<file path="config.mk">
export PLATFORM = ihp-sg13g2
export DESIGN_NAME = alu_arbiter
export DESIGN_NICKNAME = d
export VERILOG_FILES = /design/src/rtl/alu_pkg.sv /design/src/rtl/alu_arb_pick.sv /design/src/rtl/alu_arbiter.sv
export SDC_FILE = /design/constraint.sdc
export NUM_CORES = 1
export LEC_CHECK = 0
export BUFFER_PORTS_ARGS = -buffer_cell sg13g2_buf_2
export CORE_ASPECT_RATIO = 0.5
export CORE_MARGIN = 35
export CORE_UTILIZATION = 40
export DETAILED_ROUTE_END_ITERATION = 16
export GPL_ROUTABILITY_DRIVEN = 0
export HOLD_SLACK_MARGIN = 0.08
export PLACE_DENSITY = 0.83
export REMOVE_ABC_BUFFERS = 1
export SYNTH_ARGS = -nofsm -noshare
export SYNTH_HDL_FRONTEND = slang
export SYNTH_SLANG_ARGS = --single-unit
</file>
<file path="constraint.sdc">
create_clock -name clk -period 0.85 [get_ports clk]
set_input_delay 0.0425 -clock clk [delete_from_list [all_inputs] [get_ports clk]]
set_output_delay 0.0425 -clock clk [all_outputs]
set_load 0.02 [all_outputs]
</file>
<file path="src/rtl/alu_pkg.sv">
// ============================================================================
// Module  : alu_pkg
// Purpose : Shared ALUop codes, arbiter FSM states and default widths.
//           Optional feature macro used by this slice: ALU_ARB_RR_EN.
// Rev     : 1.0  initial release
// ============================================================================
`default_nettype none

package alu_pkg;

    localparam int DW_DEF  = 32;
    localparam int OPW_DEF = 4;

    localparam logic [3:0] ALU_ADD = 4'b0000;
    localparam logic [3:0] ALU_SUB = 4'b0001;
    localparam logic [3:0] ALU_AND = 4'b0010;
    localparam logic [3:0] ALU_OR  = 4'b0011;

    typedef enum logic [1:0] {
        IDLE = 2'd0,
        EXEC = 2'd1,
        RESP = 2'd2
    } arb_state_t;

endpackage : alu_pkg

`default_nettype wire

</file>
<file path="src/rtl/alu_arb_pick.sv">
// ============================================================================
// Module  : alu_arb_pick
// Purpose : Two-way grant selection. ALU_ARB_RR_EN selects round-robin,
//           otherwise fixed priority with port 0 winning contention.
// Rev     : 1.0  initial release
// ============================================================================
`default_nettype none

module alu_arb_pick
    import alu_pkg::*;
(
    input  logic valid0_i,
    input  logic valid1_i,
`ifdef ALU_ARB_RR_EN
    input  logic last_grant_i,
`endif
    output logic grant_o,
    output logic any_o
);

    assign any_o = valid0_i | valid1_i;

`ifdef ALU_ARB_RR_EN
    // On contention hand the grant to whichever port did not win last time.
    assign grant_o = (valid0_i && valid1_i) ? ~last_grant_i : valid1_i;
`else
    assign grant_o = valid1_i & ~valid0_i;
`endif

endmodule : alu_arb_pick

`default_nettype wire

</file>
<file path="src/rtl/alu_arbiter.sv">
// ============================================================================
// Module  : alu_arbiter
// Purpose : Two-port arbiter/sequencer for the shared ALU (IDLE->EXEC->RESP).
//           Define ALU_ARB_RR_EN for round-robin, else fixed priority.
// Rev     : 1.0  initial release
// ============================================================================
`default_nettype none

module alu_arbiter
    import alu_pkg::*;
#(
    parameter int DW  = DW_DEF,
    parameter int OPW = OPW_DEF
) (
    input  logic           clk,
    input  logic           rst_n,

    input  logic           req0_valid_i,
    output logic           req0_ready_o,
    input  logic [DW-1:0]  req0_a_i,
    input  logic [DW-1:0]  req0_b_i,
    input  logic [OPW-1:0] req0_op_i,

    input  logic           req1_valid_i,
    output logic           req1_ready_o,
    input  logic [DW-1:0]  req1_a_i,
    input  logic [DW-1:0]  req1_b_i,
    input  logic [OPW-1:0] req1_op_i,

    output logic           rsp0_valid_o,
    input  logic           rsp0_ready_i,
    output logic           rsp1_valid_o,
    input  logic           rsp1_ready_i,
    output logic [DW-1:0]  rsp_result_o,
    output logic           rsp_zero_o,

    output logic [DW-1:0]  alu_srca_o,
    output logic [DW-1:0]  alu_srcb_o,
    output logic [OPW-1:0] alu_op_o,
    input  logic [DW-1:0]  alu_result_i,
    input  logic           alu_zero_i,

    output logic           busy_o
);

    arb_state_t     state_q, state_d;
    logic [DW-1:0]  a_q, a_d;
    logic [DW-1:0]  b_q, b_d;
    logic [OPW-1:0] op_q, op_d;
    logic           tag_q, tag_d;
    logic [DW-1:0]  result_q, result_d;
    logic           zero_q, zero_d;
    logic           grant;
    logic           any;
    logic           idle;
    logic           rsp_taken;

`ifdef ALU_ARB_RR_EN
    logic           last_grant_q, last_grant_d;
`endif

    alu_arb_pick u_pick (
        .valid0_i     (req0_valid_i),
        .valid1_i     (req1_valid_i),
`ifdef ALU_ARB_RR_EN
        .last_grant_i (last_grant_q),
`endif
        .grant_o      (grant),
        .any_o        (any)
    );

    assign idle      = (state_q == IDLE);
    assign rsp_taken = tag_q ? rsp1_ready_i : rsp0_ready_i;

    // Readies are masked by reset so nothing looks accepted while held in reset.
    assign req0_ready_o = rst_n & idle & any & ~grant;
    assign req1_ready_o = rst_n & idle & any &  grant;

    assign rsp0_valid_o = (state_q == RESP) & ~tag_q;
    assign rsp1_valid_o = (state_q == RESP) &  tag_q;
    assign rsp_result_o = result_q;
    assign rsp_zero_o   = zero_q;

    assign alu_srca_o   = a_q;
    assign alu_srcb_o   = b_q;
    assign alu_op_o     = op_q;

    assign busy_o       = ~idle;

    always_comb begin
        state_d  = state_q;
        a_d      = a_q;
        b_d      = b_q;
        op_d     = op_q;
        tag_d    = tag_q;
        result_d = result_q;
        zero_d   = zero_q;
`ifdef ALU_ARB_RR_EN
        last_grant_d = last_grant_q;
`endif
        case (state_q)
            IDLE: begin
                if (any) begin
                    a_d     = grant ? req1_a_i  : req0_a_i;
                    b_d     = grant ? req1_b_i  : req0_b_i;
                    op_d    = grant ? req1_op_i : req0_op_i;
                    tag_d   = grant;
`ifdef ALU_ARB_RR_EN
                    last_grant_d = grant;
`endif
                    state_d = EXEC;
                end
            end
            EXEC: begin
                result_d = alu_result_i;
                zero_d   = alu_zero_i;
                state_d  = RESP;
            end
            RESP: begin
                if (rsp_taken) begin
                    state_d = IDLE;
                end
            end
            default: state_d = IDLE;
        endcase
    end

    always_ff @(posedge clk or negedge rst_n) begin
        if (!rst_n) begin
            state_q  <= IDLE;
            a_q      <= '0;
            b_q      <= '0;
            op_q     <= '0;
            tag_q    <= 1'b0;
            result_q <= '0;
            zero_q   <= 1'b0;
`ifdef ALU_ARB_RR_EN
            last_grant_q <= 1'b1;
`endif
        end else begin
            state_q  <= state_d;
            a_q      <= a_d;
            b_q      <= b_d;
            op_q     <= op_d;
            tag_q    <= tag_d;
            result_q <= result_d;
            zero_q   <= zero_d;
`ifdef ALU_ARB_RR_EN
            last_grant_q <= last_grant_d;
`endif
        end
    end

endmodule : alu_arbiter

`default_nettype wire

</file>
==> reports/metrics.yaml, run 1 <==
run_status:
  outcome: "finished with violations"
  violations: "max-fanout violations, negative setup slack"
floorplan:
  io_pins: 281
  start_util_pct: 42.6
  core-area_um2: 20500
  dieWidth_um: 279
  std_cell_rows: 26
  die_height_um: 175
  tapCellCount: 0
  fp.dieArea_um2: 48700
setup_path:
  worstSetupStartpoint: "state_q[0]"
  cp_slowest_cell: "dfrbpq_2"
  cp.depth: 4
  path_class: "flop to output port"
  cpPeakStageDelay_ps: 190
  required_ps: 810
  cp-start-kind: "flop"
  path_cells: "buf_1 > nand2b_2 > nor2_1 > buf_2"
  worst_ep_arrival_time_ps: 980
  cp-end-kind: "output port"
  worst_r2r_path_depth: 6
  r2r_start: "state_q[0]"
  crit_buf_inv: 2
  cp_max_fo: 3
  critPathTopFamily: "simple AND/OR/NAND/NOR gates"
logic_synthesis:
  yosysWarnings: 1
  synthTopCellsByArea: "dfrbpq_1 (58%), mux2_1 (33%), buf_8 (2.2%), mux2_2 (2.1%), buf_16 (1.0%)"
  synth_top_area_share_pct: 58.3
  ys_seq_elements: 104
  synth_area_um2: 8740
  ys.flop_type: "dfrbpq_1"
  syn_area_per_cell_um2: 28.2
  synth_cells: 310
  synthTopCellsByCount: "mux2_1 (161), dfrbpq_1 (104), mux2_2 (9), buf_8 (8)"
  ys_seq_area_share_pct: 58.3
  synth.distinct_cells: 17
  synthMostInstantiatedCell: "mux2_1"
  synth.largest_area_cell: "dfrbpq_1"
clock_tree:
  numClockSinks: 104
  cts_buffers: 17
  cts_htree_levels: 4
  root_buffer: "buf_8"
  clk_latency_ps: 290
  clk_pin_slew_ps: 30
  cts_tree: "built"
  clock_path_buffers: 2
global_routing:
  grt_pass1_wl_um: 44700
  grt_pass1_vias: 4661
  grt_usage_pct: 8.57
  grt_max_degree: 17
  antenna_found_initial: 0
  grt_overflow: 0
sta:
  relSlewSlack_pct: 90.0
  finalCritPeriodShare_pct: 120
  worstMarginPinSlew_ps: 250
  finalCriticalPeriod_ps: 1020
  fin_skew_ps: 3.66
  setup_ws_ps: -172
  fmax_mhz: 979
  setup_viol: 108
  drv_fanout: 1
  rsz0062_at_grt: "true"
  slew_violations: 0
  hold_violations: 0
layout:
  synthToLayoutAreaGrowth_pct: 83.3
  diodes: 0
  multi_input_area_um2: 3240
  fin_area_um2: 16000
  nFillCells: 659
  final_cells: 837
  regArea_um2: 5100
  nets: 1006
  drive_gt1_share_pct: 43.5
power_and_ir_drop:
  p_leak_nw: 505
  power.total_mw: 25.8
  ir_drop_mv: 23.9
  pwr_density_cell_nw_per_um2: 1610
place:
  portBuffers: 280
  place_hpwl_um: 23800
  placed_cells_incl_taps: 631
  place_area_um2: 11900
routing:
  via_per_inst: 6.01
  post-route-drc-count: 0
  ant_nets: 0
  drt-initial-drc-count: 523
  wl_per_cell_um: 43.9
  vias: 5029
  drt_pass1_iterations: 4
  routed_wirelength_um: 36700
min_path:
  hp-class: "primary input to async pin"
run:
  cap_violations: 0
## final cells by class
class	instances	area share, %
timing repair buffer	522	42.9
inverter	3	0.113
multi-input combinational	183	20.2
clock buffer	17	4.68
sequential	104	31.8
clock inverter	8	0.272
## where the power goes
part           switching (mW)  internal, mW
clock network            1.48          2.84
logic                    4.48          5.95
registers               0.982          10.1
total                    6.95          18.8
## repair_timing
item | in CTS | in global routing
endpoints found under the setup margin | 104 | 105
hold buffers | 133 | 37
hold endpoints to repair | 104 | 36
setup buffers | 6 | 6
pin swaps | 4 | 1
gates resized for setup | 24 | 18
## cell usage in the layout (no fill, tap or decap)
cell type | Yosys | layout
dfrbpq_2 | 0 | 2
and3_1 | 2 | 2
inv_1 | 3 | 10
buf_1 | 0 | 23
nor2b_2 | 2 | 3
o21ai_1 | 1 | 1
inv_2 | 0 | 1
nand2_1 | 1 | 1
a22oi_1 | 1 | 1
nor2_1 | 3 | 2
nor2_2 | 1 | 2
buf_2 | 5 | 286
dfrbpq_1 | 104 | 102
mux2_1 | 161 | 161
buf_16 | 2 | 31
mux2_2 | 9 | 9
buf_8 | 8 | 28
buf_4 | 5 | 1
dlygate4sd3_1 | 0 | 170
nand2b_2 | 0 | 1
## metal layers
layer,track usage [%],up-vias,routed length [um]
Metal1,-,2262,-
Metal2,27.2,2475,23200
Metal3,8.42,292,10100
Metal4,0.598,0,3400
Metal5,0,-,0
## final timing paths
path / slack (ps) / to
setup / recovery: -170 / rsp0_valid_o
hold / removal: 80 / alu_srca_o[10]
setup reg to reg: -140 / alu_srca_o[5]
hold reg to reg: 310 / rsp_result_o[7]
max in group asynchronous: 300 / rsp_result_o[3]
min in group clk: 80 / alu_op_o[0]
## through the flow
step	TNS (ps)	worst slack, ps	hold slack [ps]	util, %
after floorplan	-99070	-1040	121	-
after global placement	-6510	-134	232	57.8
after detailed placement	-9860	-290	233	57.8
after CTS	-4280	-91.9	34.8	73.8
after global routing	-12000	-203	79.5	78.1
final	-8620	-172	75.8	78.1
## flip-flops by register name, summed over array words and instances, names as in the netlist
register	count
alu_srca_o	32
alu_srcb_o	32
rsp_result_o	32
alu_op_o	4
state_q	2
rsp_zero_o	1
tag_q	1
## cells by family (layout without fill, tap and decap cells)
group | count (synthesis) | after routing | synth area share [%]
buf+inv | 23 | 550 | 4.73
mux | 170 | 170 | 35.5
compound gates | 2 | 2 | 0.228
flops | 104 | 104 | 58.3
simple gates | 11 | 11 | 1.25
Power figures use the tool's default switching activity.
==> run 2, diff against run 1 <==
- ABC_AREA: default -> 1
- CORE_UTILIZATION: 40 -> 35
- PLACE_DENSITY: 0.83 -> 0.75
==> run 2 against run 1 <==
Compared with the run above: flip-flop and latch count is the same; total power grew 9.9%; fmax shrank 7.8%; sequential share of layout area shrank 2.4 points; combinational power grew 25%; via count grew 31%; hold slack gained 22 ps; synthesized area shrank 2.6%; global-route usage grew 1.4 points; the run still ends with max-fanout violations, negative setup slack unresolved; synthesized cell count grew 51%; critical path type is now flop to flop; die area grew 7.6%; clock skew is essentially flat; critical endpoint is now alu_srca_o[28].
==> reports/metrics.yaml, run 2 <==
logic_synthesis:
  synth_comb_area_leader: "compound AO/OA/AOI/OAI gates"  # was multiplexers
  syn_area_per_cell_um2: 18.2  # was 28.2 um^2
  synth.distinct_cells: 18  # was 17
  yosysWarnings: 1  # unchanged
  yosys-mux-area-fraction_pct: 7.03  # was 35.5%
  synth_cells: 469  # was 310
  synth_xor_area_share_pct: 0  # unchanged
  synth_compound_area_share_pct: 16.1  # was 0.228%
  ys_seq_elements: 104  # unchanged
  synthTopCellsByArea: "dfrbpq_1 (60%), a22oi_1 (8.7%), a21oi_1 (7.2%), mux2_1 (7.0%), nand2_1 (6.2%)"  # was dfrbpq_1 (58%), mux2_1 (33%), buf_8 (2.2%), mux2_2 (2.1%), buf_16 (1.0%)
  ys.flop_type: "dfrbpq_1"  # unchanged
  synth_area_um2: 8510  # was 8740 um^2
  ys_seq_area_share_pct: 59.9  # was 58.3%
  synth.largest_area_cell: "dfrbpq_1"  # unchanged
  synthMostInstantiatedCell: "dfrbpq_1"  # was mux2_1
  synth_top_area_share_pct: 59.9  # was 58.3%
  yosys.area_share.simple_pct: 7.27  # was 1.25%
  synthTopCellsByCount: "dfrbpq_1 (104), inv_1 (75), nand2_1 (73), a21oi_1 (68), a22oi_1 (68)"  # was mux2_1 (161), dfrbpq_1 (104), mux2_2 (9), buf_8 (8)
routing:
  post-route-drc-count: 0  # unchanged
  routed_wirelength_um: 44000  # was 36700 um
  route.metal3.wl_um: 12000  # was 10100 um
  wl_per_cell_um: 42.6  # was 43.9 um
  vias: 6591  # was 5029
  wl_metal2_um: 25100  # was 23200 um
  drt-initial-drc-count: 694  # was 523
  via_per_inst: 6.39  # was 6.01
  ant_nets: 0  # unchanged
  wl_metal4_um: 6780  # was 3400 um
  drt_pass1_iterations: 5  # was 4
power_and_ir_drop:
  internal-power_mw: 19.8  # was 18.8 mW
  switchingPower_mw: 8.56  # was 6.95 mW
  p_leak_nw: 629  # was 505 nW
  switching_share_pct: 30.2  # was 26.9%
  clkPwrFrac_pct: 15.7  # was 16.8%
  ir_drop_mv: 16.6  # was 23.9 mV
  pwr-share-comb_pct: 45.8  # was 40.4%
  pwr-share-seq_pct: 38.5  # was 42.8%
  power.total_mw: 28.3  # was 25.8 mW
  pwr_density_cell_nw_per_um2: 1630  # was 1610 nW/um^2
clock_tree:
  root_buffer: "buf_8"  # unchanged
  cts_buffers: 17  # unchanged
  cts_htree_levels: 4  # unchanged
  cts_tree: "built"  # unchanged
  numClockSinks: 104  # unchanged
  clock_path_buffers: 2  # unchanged
  clk_pin_slew_ps: 30  # about the same
  clk_latency_ps: 300  # was 290 ps
setup_path:
  path_cells: "nor2_2 > o21ai_1 > buf_8 > buf_8 > buf_16 > buf_2 > a21oi_2 > a22oi_1"  # was buf_1 > nand2b_2 > nor2_1 > buf_2
  cp-end-kind: "flop"  # was output port
  cp-start-kind: "flop"  # unchanged
  worst_ep_arrival_time_ps: 1270  # was 980 ps
  path_class: "flop to flop"  # was flop to output port
  cp_slowest_cell: "dfrbpq_1"  # was dfrbpq_2
  crit_path_frequent_cell: "buf_8"
  required_ps: 1010  # was 810 ps
  cpPeakStageDelay_ps: 200  # was 190 ps
  cp_max_fo: 8  # was 3
floorplan:
  std_cell_rows: 28  # was 26
  io_pins: 281  # unchanged
  dieWidth_um: 291  # was 279 um
  start_util_pct: 36.5  # was 42.6%
  core-area_um2: 23300  # was 20500 um^2
  tapCellCount: 0  # unchanged
  fp.dieArea_um2: 52400  # was 48700 um^2
  die_height_um: 180  # was 175 um
sta:
  worstMarginPinSlew_ps: 228  # was 250 ps
  setup_ws_ps: -258  # was -172 ps
  finalCriticalPeriod_ps: 1110  # was 1020 ps
  finalCritPeriodShare_pct: 130  # was 120%
  hold_ws_ps: 97.7  # was 75.8 ps
  fin_setup_tns_ps: -12850  # was -8620 ps
  rsz0062_at_grt: "true"  # unchanged
  slew_violations: 0  # unchanged
  relSlewSlack_pct: 90.9  # was 90.0%
  hold_violations: 0  # unchanged
  fmax_mhz: 903  # was 979 MHz
  setup_viol: 109  # was 108
  fin_skew_ps: 3.94  # was 3.66 ps
  drv_fanout: 1  # unchanged
layout:
  layout_commonest_cell: "buf_2"  # unchanged
  drive_gt1_share_pct: 44.0  # was 43.5%
  fin_area_um2: 17300  # was 16000 um^2
  most-common-layout-cells: "buf_2 (294), dlygate4sd3_1 (172), dfrbpq_1 (103)"  # was buf_2 (286), dlygate4sd3_1 (170), mux2_1 (161)
  synthToLayoutAreaGrowth_pct: 104  # was 83.3%
  nets: 1200  # was 1006
global_routing:
  grt_max_degree: 17  # unchanged
  grt_usage_pct: 9.92  # was 8.57%
  grt_pass1_vias: 6316  # was 4661
  grt_pass1_wl_um: 57300  # was 44700 um
  grt_overflow: 0  # unchanged
  antenna_found_initial: 1  # was 0
min_path:
  hp-class: "primary input to async pin"  # unchanged
run:
  cap_violations: 0  # unchanged
place:
  portBuffers: 280  # unchanged
  place_hpwl_um: 26000  # was 23800 um
  place_area_um2: 11900  # about the same
run_status:
  violations: "max-fanout violations, negative setup slack"  # unchanged
  outcome: "finished with violations"  # unchanged
## run 2: cell count changes in the layout (fill, tap and decap cells not counted), moves of 8 or more
cell	delta
mux2_1	-128
a21oi_2	+58
nand2_1	+69
buf_16	+18
a21oi_1	+10
a22oi_1	+67
inv_1	+70
mux2_2	-9
buf_1	+11
buf_2	+8
## run 2: critical path: cells and delay by family, from the launching register on
kind | cells | cell delay, ps
buffers and inverters | 4 | 410
AO/OA/AOI/OAI | 3 | 260
flip-flops | 1 | 200
AND/OR/NAND/NOR | 1 | 100
## run 2: power by group through the flow
stage | combinational, mW | clock (mW) | sequential (mW)
floorplan | 1.86 | 0 | 10.8
global placement | 8.00 | 0 | 10.7
CTS | 11.6 | 4.39 | 10.7
global route | 13.6 | 4.63 | 11.0
finish | 13.0 | 4.44 | 10.9
detailed placement | 8.19 | 0 | 10.7
## run 2: cell families after synthesis
kind of cell,Yosys count
AOI/OAI and AO/OA,138
buffers and inverters,111
DFF,104
muxes,33
and+or+nand+nor,83
## run 2: final timing paths
kind | start | end | slack, ps | depth (start not counted)
max | state_q[0] | alu_srca_o[28] | -260 | 8
min | rst_n | alu_srca_o[25] | 100 | 2
max reg2reg | state_q[0] | alu_srca_o[28] | -260 | 8
min reg2reg | alu_srcb_o[3] | alu_srcb_o[3] | 300 | 2
max in group asynchronous | rst_n | alu_srca_o[28] | 50 | 5
min in group clk | req1_valid_i | state_q[1] | 120 | 6
## run 2: timing repair
item | in CTS | in global routing
pin swaps | 45 | 43
hold buffers | 172 | 0
setup endpoints to repair | 69 | 108
setup buffers | 18 | 5
resized for setup | 149 | 30
hold endpoints to repair | 104 | 0
## run 2: layout make-up
type | instances | area [um^2]
antenna | 1 | 5.44
clock buffer | 17 | 749
clock inverter | 8 | 43.5
fill | 761 | 5970
inverter | 77 | 446
multi-input combinational | 254 | 2940
sequential | 104 | 5100
timing repair buffer | 571 | 8060
## run 2: through the flow
stage / util, % / cells / worst slack [ps]
after floorplan: - / 435 / -2750
after global placement: 50.9 / 814 / -37.4
after detailed placement: 50.9 / 814 / -69.6
after CTS: 72.7 / 1027 / -98.3
after global routing: 74.4 / 1032 / -286
final: 74.4 / 1032 / -258
## run 2: layer usage
metal	global-route usage [%]	vias to the layer above	part of all wire, %
Metal4	2.96	0	15
Metal3	9.54	613	27
Metal5	0	-	0
Metal2	29.6	3198	57
Metal1	-	2780	-
==> run 3, diff against run 2 <==
- CORE_MARGIN: 35 -> 20
==> run 3 against run 2 <==
Compared with the run above: the run still ends with max-fanout violations, negative setup slack unresolved; critical path depth unchanged; fmax is 8.6% higher; worst setup slack improved by 88 ps; hold slack got worse by 5.8 ps; highest routed layer is now Metal5; via count is 1.6% lower.
==> reports/metrics.yaml, run 3 (synthesis results as in run 2) <==
clock_tree:
  clk_pin_slew_ps: 30  # about the same
  clock_path_buffers: 2  # unchanged
  numClockSinks: 104  # unchanged
  clk_latency_ps: 300  # about the same
  root_buffer: "buf_8"  # unchanged
  cts_buffers: 17  # unchanged
  cts_tree: "built"  # unchanged
  cts_htree_levels: 4  # unchanged
layout:
  final_util_pct: 73.9  # was 74.4%
  nets: 1189  # was 1200
  most-common-layout-cells: "buf_2 (294), dlygate4sd3_1 (171), dfrbpq_1 (102)"  # was buf_2 (294), dlygate4sd3_1 (172), dfrbpq_1 (103)
  drive_gt1_share_pct: 44.3  # was 44.0%
  final_cells: 1020  # was 1032
  layout_commonest_cell: "buf_2"  # unchanged
  synthToLayoutAreaGrowth_pct: 103  # was 104%
  nFillCells: 811  # was 761
  diodes: 0  # was 1
global_routing:
  antenna_found_initial: 0  # was 1
  grt_overflow: 0  # unchanged
  grt_pass1_vias: 6104  # was 6316
  grt_max_degree: 17  # unchanged
  grt_pass1_wl_um: 50100  # was 57300 um
  grt_usage_pct: 11.6  # was 9.92%
setup_path:
  worstSetupStartpoint: "state_q[1]"  # was state_q[0]
  worst_ep_arrival_time_ps: 1170  # was 1270 ps
  r2r_start: "state_q[1]"  # was state_q[0]
  cp_slowest_cell: "dfrbpq_2"  # was dfrbpq_1
  path_class: "flop to flop"  # unchanged
  crit_path_frequent_cell: "buf_16"  # was buf_8
  cp-start-kind: "flop"  # unchanged
  required_ps: 1000  # was 1010 ps
  cp_max_fo: 6  # was 8
  cpPeakStageDelay_ps: 200  # about the same
  cp-end-kind: "flop"  # unchanged
  path_cells: "nor2_2 > o21ai_1 > buf_4 > buf_16 > buf_16 > buf_16 > a21oi_2 > a22oi_1"  # was nor2_2 > o21ai_1 > buf_8 > buf_8 > buf_16 > buf_2 > a21oi_2 > a22oi_1
routing:
  drt-initial-drc-count: 731  # was 694
  wl_metal2_um: 21500  # was 25100 um
  routed_wirelength_um: 38800  # was 44000 um
  post-route-drc-count: 0  # unchanged
  ant_nets: 0  # unchanged
  wl_metal4_um: 5770  # was 6780 um
  wl_per_cell_um: 38.1  # was 42.6 um
  route.metal3.wl_um: 11500  # was 12000 um
  vias: 6483  # was 6591
  drt_pass1_iterations: 4  # was 5
  via_per_inst: 6.36  # was 6.39
sta:
  finalCritPeriodShare_pct: 120  # was 130%
  drv_fanout: 1  # unchanged
  worstMarginPinSlew_ps: 277  # was 228 ps
  fin_skew_ps: 5.75  # was 3.94 ps
  fmax_mhz: 980  # was 903 MHz
  relSlewSlack_pct: 89.0  # was 90.9%
  hold_violations: 0  # unchanged
  finalCriticalPeriod_ps: 1020  # was 1110 ps
  setup_ws_ps: -170  # was -258 ps
  rsz0062_at_grt: "true"  # unchanged
  setup_viol: 100  # was 109
  slew_violations: 0  # unchanged
place:
  placed_cells_incl_taps: 807  # was 814
  place_hpwl_um: 21500  # was 26000 um
  portBuffers: 280  # unchanged
  place_ws_ps: -130  # was -69.6 ps
run_status:
  violations: "max-fanout violations, negative setup slack"  # unchanged
  outcome: "finished with violations"  # unchanged
run:
  cap_violations: 0  # unchanged
power_and_ir_drop:
  pwr_density_cell_nw_per_um2: 1620  # was 1630 nW/um^2
  ir_drop_mv: 32.7  # was 16.6 mV
  p_leak_nw: 628  # was 629 nW
  power.total_mw: 28.0  # was 28.3 mW
floorplan:
  dieWidth_um: 261  # was 291 um
  fp.dieArea_um2: 39200  # was 52400 um^2
  tapCellCount: 0  # unchanged
  die_height_um: 150  # was 180 um
  std_cell_rows: 28  # unchanged
  io_pins: 281  # unchanged
  core-area_um2: 23300  # unchanged
  start_util_pct: 36.5  # unchanged
min_path:
  hp-class: "primary input to flop"  # was primary input to async pin
  min_from: "rsp0_ready_i"
-- run 3: report_power, final --
group / switching, mW / internal, mW / total, mW
clock: 1.58 / 2.85 / 4.42
combinational: 5.70 / 6.94 / 12.6
sequential: 1.02 / 9.93 / 10.9
total: 8.30 / 19.7 / 28.0
-- run 3: layout make-up --
type	instances	area (um^2)	share of cell area, %
Clock buffer	17	749	4.35
Clock inverter	8	43.5	0.253
Inverter	77	445	2.58
Multi-Input combinational cell	254	2950	17.1
Sequential cell	104	5100	29.6
Timing Repair Buffer	560	7960	46.1
-- run 3: worst paths after layout --
kind | end | slack (ps) | cells after the start
min in group asynchronous | alu_srcb_o[4] | 130 | 2
worst min-delay path | state_q[1] | 90 | 5
worst max register to register | alu_srcb_o[19] | -170 | 8
worst max-delay path | alu_srcb_o[19] | -170 | 8
worst min register to register | alu_srcb_o[2] | 300 | 2
max in group asynchronous | alu_srcb_o[21] | 380 | 3
-- run 3: what timing repair did --
action                     4_1_cts  5_1_grt
resized for setup              132       48
pin swaps                       38       41
setup buffers                    8       11
hold buffers                   169        2
gates cloned                     0        0
setup endpoints to repair       80      104
hold endpoints to repair       103        2
-- run 3: metrics by stage --
| stage | hold WS (ps) | TNS, ps | cell area [um^2] |
|---|---|---|---|
| after floorplan | 140 | -210470 | 8110 |
| after global placement | 215 | -2670 | 11800 |
| after detailed placement | 221 | -4220 | 11800 |
| after CTS | -24.9 | -4810 | 16600 |
| after global routing | 110 | -11160 | 17200 |
| final | 91.8 | -7160 | 17200 |
-- run 3: layer usage --
layer	GRT usage (%)	up-vias	share of wire [%]
Metal5	0	-	0.098
Metal4	2.90	8	15
Metal3	12.0	554	30
Metal2	35.0	3157	55
Metal1	-	2764	-
-- run 3: worst max-delay path: cells and delay by family, from the launching register on --
kind | cells | cell delay, ps
AO/OA/AOI/OAI | 3 | 220
buffers and inverters | 4 | 400
flip-flops | 1 | 200
AND/OR/NAND/NOR | 1 | 50
